===== src/rtl/sa_write_channel.sv =====
// Slave-port AXI4 write channel: AW arbitration, W steering through an order FIFO, B routing by BID prefix.
// Build option SA_WR_ROUND_ROBIN_EN selects round-robin arbitration; otherwise lowest index wins.
module sa_write_channel #(
  parameter int MST_AMT           = 2,
  parameter int OUTSTANDING_AMT   = 8,
  parameter int DATA_WIDTH        = 32,
  parameter int ADDR_WIDTH        = 32,
  parameter int TRANS_MST_ID_W    = 5,
  parameter int TRANS_BURST_W     = 2,
  parameter int TRANS_DATA_LEN_W  = 3,
  parameter int TRANS_DATA_SIZE_W = 3,
  parameter int TRANS_WR_RESP_W   = 2,
  parameter int MST_ID_W          = $clog2(MST_AMT),
  parameter int TRANS_SLV_ID_W    = TRANS_MST_ID_W + MST_ID_W
) (
  input  logic                                   ACLK_i,
  input  logic                                   ARESET_i,
  input  logic [TRANS_MST_ID_W*MST_AMT-1:0]      dsp_AWID_i,
  input  logic [ADDR_WIDTH*MST_AMT-1:0]          dsp_AWADDR_i,
  input  logic [TRANS_BURST_W*MST_AMT-1:0]       dsp_AWBURST_i,
  input  logic [TRANS_DATA_LEN_W*MST_AMT-1:0]    dsp_AWLEN_i,
  input  logic [TRANS_DATA_SIZE_W*MST_AMT-1:0]   dsp_AWSIZE_i,
  input  logic [MST_AMT-1:0]                     dsp_AWVALID_i,
  output logic [MST_AMT-1:0]                     dsp_AWREADY_o,
  input  logic [DATA_WIDTH*MST_AMT-1:0]          dsp_WDATA_i,
  input  logic [MST_AMT-1:0]                     dsp_WLAST_i,
  input  logic [MST_AMT-1:0]                     dsp_WVALID_i,
  output logic [MST_AMT-1:0]                     dsp_WREADY_o,
  output logic [TRANS_MST_ID_W*MST_AMT-1:0]      dsp_BID_o,
  output logic [TRANS_WR_RESP_W*MST_AMT-1:0]     dsp_BRESP_o,
  output logic [MST_AMT-1:0]                     dsp_BVALID_o,
  input  logic [MST_AMT-1:0]                     dsp_BREADY_i,
  output logic [TRANS_SLV_ID_W-1:0]              s_AWID_o,
  output logic [ADDR_WIDTH-1:0]                  s_AWADDR_o,
  output logic [TRANS_BURST_W-1:0]               s_AWBURST_o,
  output logic [TRANS_DATA_LEN_W-1:0]            s_AWLEN_o,
  output logic [TRANS_DATA_SIZE_W-1:0]           s_AWSIZE_o,
  output logic                                   s_AWVALID_o,
  input  logic                                   s_AWREADY_i,
  output logic [DATA_WIDTH-1:0]                  s_WDATA_o,
  output logic                                   s_WLAST_o,
  output logic                                   s_WVALID_o,
  input  logic                                   s_WREADY_i,
  input  logic [TRANS_SLV_ID_W-1:0]              s_BID_i,
  input  logic [TRANS_WR_RESP_W-1:0]             s_BRESP_i,
  input  logic                                   s_BVALID_i,
  output logic                                   s_BREADY_o
);
  localparam int PTR_W = $clog2(OUTSTANDING_AMT);

  logic [MST_ID_W-1:0] win;
  logic                load;
  logic [PTR_W:0]      wr_ptr;
  logic [PTR_W:0]      rd_ptr;
  logic [MST_ID_W-1:0] order_mem [OUTSTANDING_AMT];
  logic                ofifo_full;
  logic                ofifo_empty;
  logic [MST_ID_W-1:0] head;
  logic                pop;
  logic [MST_ID_W-1:0] b_idx;

  // Full is judged on pre-pop pointers, so a same-cycle WLAST pop does not free a slot for AW.
  assign ofifo_empty = (wr_ptr == rd_ptr);
  assign ofifo_full  = (wr_ptr[PTR_W] != rd_ptr[PTR_W]) &&
                       (wr_ptr[PTR_W-1:0] == rd_ptr[PTR_W-1:0]);
  assign load = (!s_AWVALID_o || s_AWREADY_i) && !ofifo_full && (|dsp_AWVALID_i);

`ifdef SA_WR_ROUND_ROBIN_EN
  logic [MST_ID_W-1:0] rr_ptr;

  always_comb begin
    int idx;
    win = '0;
    idx = 0;
    for (int i = MST_AMT - 1; i >= 0; i--) begin
      idx = (int'(rr_ptr) + i) % MST_AMT;
      if (dsp_AWVALID_i[idx]) win = MST_ID_W'(idx);
    end
  end

  always_ff @(posedge ACLK_i) begin
    if (ARESET_i)
      rr_ptr <= '0;
    else if (load)
      rr_ptr <= (int'(win) == MST_AMT - 1) ? '0 : win + MST_ID_W'(1);
  end
`else
  always_comb begin
    win = '0;
    for (int i = MST_AMT - 1; i >= 0; i--)
      if (dsp_AWVALID_i[i]) win = MST_ID_W'(i);
  end
`endif

  assign dsp_AWREADY_o = load ? (MST_AMT'(1) << win) : '0;

  always_ff @(posedge ACLK_i) begin
    if (ARESET_i) begin
      s_AWVALID_o <= 1'b0;
      s_AWID_o    <= '0;
      s_AWADDR_o  <= '0;
      s_AWBURST_o <= '0;
      s_AWLEN_o   <= '0;
      s_AWSIZE_o  <= '0;
    end else if (load) begin
      s_AWVALID_o <= 1'b1;
      s_AWID_o    <= {win, dsp_AWID_i[int'(win)*TRANS_MST_ID_W +: TRANS_MST_ID_W]};
      s_AWADDR_o  <= dsp_AWADDR_i[int'(win)*ADDR_WIDTH +: ADDR_WIDTH];
      s_AWBURST_o <= dsp_AWBURST_i[int'(win)*TRANS_BURST_W +: TRANS_BURST_W];
      s_AWLEN_o   <= dsp_AWLEN_i[int'(win)*TRANS_DATA_LEN_W +: TRANS_DATA_LEN_W];
      s_AWSIZE_o  <= dsp_AWSIZE_i[int'(win)*TRANS_DATA_SIZE_W +: TRANS_DATA_SIZE_W];
    end else if (s_AWREADY_i) begin
      s_AWVALID_o <= 1'b0;
    end
  end

  always_ff @(posedge ACLK_i) begin
    if (load) order_mem[wr_ptr[PTR_W-1:0]] <= win;
  end

  always_ff @(posedge ACLK_i) begin
    if (ARESET_i) begin
      wr_ptr <= '0;
      rd_ptr <= '0;
    end else begin
      if (load) wr_ptr <= wr_ptr + 1'b1;
      if (pop)  rd_ptr <= rd_ptr + 1'b1;
    end
  end

  // W beats follow AW grant order; only the head master sees WREADY.
  assign head         = order_mem[rd_ptr[PTR_W-1:0]];
  assign s_WVALID_o   = !ofifo_empty && dsp_WVALID_i[head];
  assign s_WDATA_o    = dsp_WDATA_i[int'(head)*DATA_WIDTH +: DATA_WIDTH];
  assign s_WLAST_o    = dsp_WLAST_i[head];
  assign dsp_WREADY_o = (!ofifo_empty && s_WREADY_i) ? (MST_AMT'(1) << head) : '0;
  assign pop          = s_WVALID_o && s_WREADY_i && s_WLAST_o;

  // An out-of-range prefix matches no dispatcher and is silently accepted.
  assign b_idx = s_BID_i[TRANS_SLV_ID_W-1 -: MST_ID_W];

  always_comb begin
    dsp_BVALID_o = '0;
    s_BREADY_o   = 1'b1;
    for (int k = 0; k < MST_AMT; k++) begin
      if (int'(b_idx) == k) begin
        dsp_BVALID_o[k] = s_BVALID_i;
        s_BREADY_o      = dsp_BREADY_i[k];
      end
    end
  end

  assign dsp_BID_o   = {MST_AMT{s_BID_i[TRANS_MST_ID_W-1:0]}};
  assign dsp_BRESP_o = {MST_AMT{s_BRESP_i}};

endmodule

===== config.mk =====
export PLATFORM = asap7
export DESIGN_NAME = sa_write_channel
export DESIGN_NICKNAME = d
export VERILOG_FILES = /design/src/rtl/sa_write_channel.sv
export SDC_FILE = /design/constraint.sdc
export NUM_CORES = 1
export LEC_CHECK = 0
export ABC_AREA = 1
export BUFFER_PORTS_ARGS = -buffer_cell BUFx4_ASAP7_75t_R
export CORE_UTILIZATION = 29
export CORNER = WC
export DETAILED_ROUTE_END_ITERATION = 8
export RECOVER_POWER = 50
export SLEW_MARGIN = 20
export SYNTH_ARGS = -nofsm -noshare
export SYNTH_HDL_FRONTEND = slang
export SYNTH_SLANG_ARGS = --single-unit

===== constraint.sdc =====
# times in ps, capacitances in fF
create_clock -name ACLK_i -period 400 [get_ports ACLK_i]
set_clock_uncertainty 15 [all_clocks]
set_input_delay 40 -clock ACLK_i [delete_from_list [all_inputs] [get_ports ACLK_i]]
set_output_delay 40 -clock ACLK_i [all_outputs]
set_load 10 [all_outputs]

# Yosys cells after proc, flatten, opt, wreduce, memory -nomap -nowiden
# Memory sizes are Yosys's and may differ from the RTL's. A register that Yosys moved wholly into a read port is not among the register bits.
# Cells that the tools add are included.
op_classes:
  n_bitwise: 0
  magnitude_cmp: 1
  muxes: 17
  multipliers: 2
  eq_ne: 3
  shift: 8
  div: 0
  n_reduce_logical: 13
  add_sub_neg: 2
op_table:
  columns: ["cell", "count"]
  rows:
  - ["64-bit by 7-bit variable part select with 32-bit output", 2]
  - ["6-bit by 32-bit variable part select with 3-bit output", 1]
  - ["1-bit 2-to-1 mux", 13]
  - ["10-bit by 5-bit variable part select with 5-bit output", 1]
  - ["4-bit by 1-bit adder with 4-bit output, second input constant", 2]
  - ["1-bit logical AND", 7]
  - ["3-bit 2-to-1 mux", 2]
  - ["6-bit by 4-bit variable part select with 3-bit output", 1]
  - ["4-bit == test", 1]
  - ["1-bit by 3-bit multiplier with 4-bit output, second input constant", 1]
  - ["2-bit 2-to-1 mux", 2]
  - ["4-bit by 3-bit variable part select with 2-bit output", 1]
  - ["1-bit by 1-bit left shift with 2-bit output, first input constant", 2]
  - ["3-bit == test", 1]
  - ["1-bit zero test", 3]
  - ["1-bit by 2-bit multiplier with 3-bit output, second input constant", 1]
  - ["1-bit by 2-bit less-than comparator with 1-bit output, second input constant", 1]
  - ["2-bit nonzero test", 1]
  - ["2-bit OR reduction", 1]
  - ["1-bit logical OR", 1]
  - ["1-bit != test", 1]
word_totals:
  output_inout_bits: 102
  romBits: 0
  ff_bits: 55
  elab_cells: 55
  input_bits: 175
  ram_bits: 8
  latchBits: 0
  mem_count: 1
mem_list:
  columns: ["name", "words", "width", "read_ports", "rd_clocked_by_memory_dff", "wr", "line_no", "rtl"]
  rows:
  - ["order_mem", 8, 1, 1, 1, 1, "55", "logic [MST_ID_W-1:0] order_mem [OUTSTANDING_AMT];"]

# Logic depth before layout (Yosys ltp)
# Gate-level depths: netlist of the first run.
logic_depth:
  ltp_word: 7
  ltp_mapped: 10
  depth_no_buf: 9

# Least setup slack after synthesis of the first run
# No wires, ideal clock.
synth_timing:
  path_type: "reg2out"
  start: "reg with a tool-made name"
  end: "out s_WDATA_o[22]"
  slack_ps: -88.0
  arrival_time_ps: 433.0
  t_required_ps: 345.0
  path_buffers: 2
  path_stages_with_launch: 11
  path_cell_list: "DFFHQNx1 > BUFx4f > INVx4 > NAND2x1 > NAND2x2 > INVx1 > NOR2x1 > NOR2x2 > INVx2 > BUFx3 > AO21x1"
synth_lines:
  columns: ["item", "line_no", "rtl"]
  rows:
  - ["to (decl)", "40", "output logic [DATA_WIDTH-1:0] s_WDATA_o,"]

==> metrics, run 1 <==
outcome finished, violations left; failing checks setup timing; clock buffer depth 2; post-synth top area cell DFFHQNx1; Setup CP Type reg -> out; syn_nets 790; Area after DPL 98.3 um2; Tot GR Track Use 7.61%; Netlist cell types 27; Final setup viols 104; Final WS setup -140 ps; setup TNS -7213 ps; pwr dens 6580 nW/um2; static leakage 1550 nW; M4 Wirelength a little under 300 um; Worst Path Max Fanout 7; pin count of the biggest net entering global routing 43; fmax 1.85 GHz; Rel. slew slack 61.1%; Placeable Area 230 um2; Final Wtd Congestion ~0.54; Routed WL per cell 1.68 um; most used flip-flop cell after synthesis DFFHQNx1; IO Port Bufs 255; Least-Margin Pin Slew 124 ps; initial core utilization 29.3%; drt total wl 1890 um; critical-path cell list BUFx6f, INVx8, NAND2x2, BUFx6f, AOI21x1, NAND2x2, BUFx6f, BUFx6f, AND3x1, AO21x2, BUFx6f; H-tree levels 3; Worst path max stage delay around 83 ps; TritonCTS clock tree done; vias in the first global route ~6200; maxcap violations 0; worst skew pair latency 90 ps; sequential-to-total area share from yosys stat 28.5%; Worst-path clk slew 32 ps; HPWL Detailed 1420 um; Critical Path Start Type flop; die area between 200 and 300 um2; Top delay family on crit path buffers and inverters; vias per cell 5.62; Pre-antenna DRT Iters 4; Remaining DRCs 0; total CTS buffers 9; IO Pins 277; async set-reset flop share out of synthesis 0%; Setup crit end kind primary output; Syn. warnings 1; #FFs+latches synth 66; GR Overflow Total 0; global-route wire length before repair 2970 um; Worst Path Arrival 485 ps; antenna viol nets, final 0; layout cell share with drive strength beyond 1 between 50% and 60%; Slowest-stage cell, CP DFFHQNx1; Non-Filler Instances 1120; Mean Syn Cell Area 0.110 um2; placed insts 988; most used cell, CP BUFx6f; routed vias 6290; # rows 56; Post-Synthesis Cells 615; Total Nets Final 1180; Root Driver BUFx4; CP bufs+invs 6; Netlist Area Pre-Place 67.6 um2; Synth area leaders DFFHQNx1, AO21x1, AOI21x1, NAND2x1, INVx1; peak supply drop 2680 uV; Die W 17.3 um; worst path required time 345 ps; max-slew violations 0; Die H 17.3 um; most frequent cell after synthesis INVx1; Layout area overhead 66.2%; WL M3 808 um; routed length on M2 715 um; fin crit period 540 ps; Commonest cells post-synth INVx1, AO21x1, DFFHQNx1, NAND2x1, AOI21x1; Clock Sinks 66; initial drt markers 77; Design Area, Final 112 um2; Final period util 135%; antenna diode count 0; Hold WC Path Type in -> reg; Synth top area share 28.5%; Hold Vio Cnt, Final 0; RSZ-0062 raised after global routing true
-- layer usage --
metal | part of all wire, % | GRT usage (%) | vias up
M1 | - | - | 2718
M2 | 38 | 16.0 | 3119
M3 | 43 | 14.0 | 343
M4 | 16 | 5.60 | 107
M5 | 3.6 | 1.99 | 3
M6 | 0 | 0.0209 | 0
M7 | 0 | 0 | -
-- registers in the layout, indices dropped and copies added, names as in the netlist, named ones only --
register and flops:
s_AWADDR_o 32, order_mem 8, s_AWID_o 6, rd_ptr 4
wr_ptr 4, s_AWLEN_o 3, s_AWSIZE_o 3, s_AWBURST_o 2
s_AWVALID_o 1
-- cells in the final DEF (no fill, tap or decap), types with 3 or more instances in the layout --
cell type / instances
BUFx6f: 64
BUFx4f: 5
AND2x2: 7
NAND3x1: 4
DFFHQNx1: 66
OAI21x1: 26
AO21x1: 55
NAND2x1: 54
BUFx3: 12
BUFx4: 208
AOI21x1: 63
INVx1: 111
AND3x1: 39
XOR2x2: 4
BUFx10: 3
OA21x2: 49
NOR2x2: 7
INVx2: 8
BUFx2: 147
BUFx5: 3
NAND2x2: 16
NOR2x1: 8
AO21x2: 32
-- worst reg2reg max path: cells and delay by family, from the launching register on --
family                 cells  stage delay (ps)
AO/OA/AOI/OAI              5              140
buffers and inverters      5              162
flip-flops                 1               83
AND/OR/NAND/NOR            2               52
-- cells by family after synthesis --
group | after synthesis | share of synthesized area [%]
xor+xnor | 8 | 1.94
simple gates | 140 | 19.4
compound gates | 225 | 34.0
flops | 66 | 28.5
buf+inv | 176 | 16.1
-- report_power, final --
part           switching [mW]  internal, mW
Clock                  0.0533        0.0700
Sequential             0.0112         0.179
Combinational           0.228         0.196
Total                   0.293         0.445
-- cell type report --
type                            count  area (um2)
Clock buffer                       14        1.91
Fill cell                        1173         118
Inverter                          121        5.61
Multi-Input combinational cell    374        39.2
Sequential cell                    66        19.2
Tap cell                          112        3.27
Timing Repair Buffer              431        42.9
Timing Repair inverter              2       0.204
-- final timing paths --
check                            start  cells past startpoint                         end  slack [ps]
max                               flop                     11               s_WDATA_o[15]        -140
min reg2reg  s_AWLEN_o[1]$_SDFFE_PP0P_                      2   s_AWLEN_o[1]$_SDFFE_PP0P_          83
min                    dsp_AWADDR_i[3]                      4  s_AWADDR_o[3]$_SDFFE_PP0P_           4
max reg2reg                       flop                     12                        flop         -75
-- repair_timing --
action	CTS	global route
setup buffers	12	9
gates cloned	7	3
gates resized for setup	129	11
endpoints found under the hold margin	46	8
pin swaps	24	17
endpoints found under the setup margin	101	104
hold buffers	81	8
-- metrics by stage --
step,hold WS [ps],power (mW),worst slack [ps],utilization (%)
detailed placement,65.3,0.566,-58.0,42.7
global placement,65.3,0.566,-53.7,42.7
finish,4.43,0.739,-140,48.8
CTS,0.0502,0.738,-146,48.4
floorplan,38.2,0.468,-37.7,-
global route,0.104,0.762,-162,48.8
No activity file was read; power rests on OpenSTA's default activity.
==> run 2: changes to the inputs <==
CORE_MARGIN = 1.2   (was unset)
==> metrics, run 2 (synthesis results as in run 1) <==
Hold Path Stages 4 (unchanged); antenna diode count 0 (unchanged); total power draw 0.735 mW (-0.61%); Hold WC Path Type in -> reg; clock share of power 15.8% (-0.9 points); initial core utilization 30.0% (+0.64 points); max-slew violations 0 (unchanged); Non-Filler Instances 1122 (+0.18%); TritonCTS clock tree done; Critical Path Start Type flop; total CTS buffers 9 (unchanged); final hold slack 2.46 ps (-1.97 ps); placed insts 991 (+0.30%); HPWL Detailed 1520 um (+7.3%); Total Nets Final 1182 (+0.17%); Rel. slew slack 47.9% (-13 points); Final period util 135% (-0.19 points); Register-to-Register Path Depth 13 (+1); Final WS setup -139 ps (+0.743 ps); maxcap violations 0 (unchanged); Die H 17.7 um (+2.3%); pwr dens 6420 nW/um2 (-2.5%); Final setup viols 104 (unchanged); worst skew pair latency 91 ps (about the same); GR Overflow Total 0 (unchanged); Comb pwr share 58.3% (+0.7 points); static leakage 1610 nW (+3.5%); RSZ-0062 raised after global routing true; clock buffer depth 2 (unchanged); worst path required time 345 ps (about the same); Hold Vio Cnt, Final 0 (unchanged); Root Driver BUFx4; max reg flops 32 (unchanged); Setup CP Type reg -> out; H-tree levels 3 (unchanged); outcome finished, violations left; # rows 55 (-1.8%); Final Wtd Congestion 0.528 (-2.6%); Worst Path Arrival 484 ps (about the same); drt total wl 2020 um (+6.9%); initial drt markers 91 (+18%); Remaining DRCs 0 (unchanged); Die W 17.7 um (+2.3%); global-route wire length before repair 3100 um (+4.2%); Worst Path Max Fanout 8 (+1); vias per cell 5.73 (+2.1%); Internal Power 0.432 mW (-2.9%); fin crit period 539 ps (-0.743 ps); switching share of power 41.0% (+1.4 points); Tot GR Track Use 7.75% (+0.13 points); commonest cells after routing, fill and taps aside BUFx4, BUFx2, INVx1; failing checks setup timing; Layout area overhead 69.5%; peak supply drop 2800 uV (+4.6%); final core utilization 50.8% (+2.0 points); Setup crit end kind primary output; Pre-antenna DRT Iters 4 (unchanged); Area after DPL 98.8 um2 (+0.46%); Clock Sinks 66 (unchanged); IO Port Bufs 255 (unchanged); Routed WL per cell 1.80 um (+6.7%); vias in the first global route 6235 (+1.3%); Design Area, Final 114 um2 (+1.9%); Least-Margin Pin Slew 167 ps (+42.3 ps); IO Pins 277 (unchanged); commonest non-fill, non-tap cell in the layout BUFx4; routed vias 6432 (+2.3%); layout cell share with drive strength beyond 1 57.7% (+0.27 points); die area 312 um2 (+4.7%); pin count of the biggest net entering global routing 53 (+23%); Sequential Power Share 25.9% (about the same); Placeable Area 225 um2 (-2.1%); antenna viol nets, final 0 (unchanged); Top reg by flops s_AWADDR_o; Worst-path clk slew 35 ps (+4 ps); fmax 1.85 GHz (+0.14%); switching power 0.301 mW (+2.9%)
run 2: cell types whose count changed in the layout (fill, tap and decap cells not counted), sizes merged:
cell,change
INV,+4
run 2: routing by layer:
metal / track usage, % / routed length (um)
M7: 0 / 0
M6: 0.0203 / 0
M5: 1.78 / 64
M4: 5.73 / 346
M3: 14.2 / 853
M2: 16.5 / 751
run 2: cell type report:
cell class	count	area, um2
clock buffer	12	1.44
clock inverter	4	0.379
fill	1093	111
inverter	121	5.57
multi-input combinational	374	39.2
sequential	66	19.2
tap	110	3.21
timing repair buffer	433	45.2
timing repair inverter	2	0.204
run 2: final timing paths:
| path | slack, ps | end | startpoint |
|---|---|---|---|
| hold reg to reg | 83 | s_AWADDR_o[27]$_SDFFE_PP0P_ | s_AWADDR_o[27]$_SDFFE_PP0P_ |
| setup / recovery | -139 | s_WDATA_o[22] | flop |
| hold / removal | 2 | s_AWADDR_o[20]$_SDFFE_PP0P_ | dsp_AWADDR_i[20] |
| setup reg to reg | -88 | rd_ptr[0]$_SDFFE_PP0P_ | flop |
run 2: worst max-delay path: stages, from the launching register on:
cell,delay [ps]
DFFHQNx1,84
BUFx6f,39
INVx8,19
NAND2x2,16
BUFx3,29
AOI21x1,26
NAND2x2,33
BUFx6f,40
AND3x1,27
AO21x2,40
BUFx6f,35
run 2: power groups by stage:
stage / clock (mW) / combinational (mW) / sequential [mW]
after CTS: 0.118 / 0.423 / 0.190
after floorplan: 0 / 0.273 / 0.195
after global placement: 0 / 0.372 / 0.196
after global routing: 0.122 / 0.443 / 0.191
final: 0.116 / 0.428 / 0.190
after detailed placement: 0 / 0.372 / 0.196
run 2: stage by stage:
step	TNS, ps	worst slack, ps
3_3_place_gp	-2723	-63.7
5_1_grt	-10445	-160
6_report	-8505	-139
3_5_place_dp	-2812	-64.3
4_1_cts	-7698	-144
2_1_floorplan	-2372	-37.7
run 2: timing repair:
| action | CTS | global route |
|---|---|---|
| endpoints found under the hold margin | 47 | 2 |
| cloned | 10 | 2 |
| setup buffers | 14 | 6 |
| pin swaps | 15 | 14 |
| gates resized for setup | 147 | 22 |
| setup endpoints to repair | 101 | 104 |
| hold buffers | 83 | 2 |
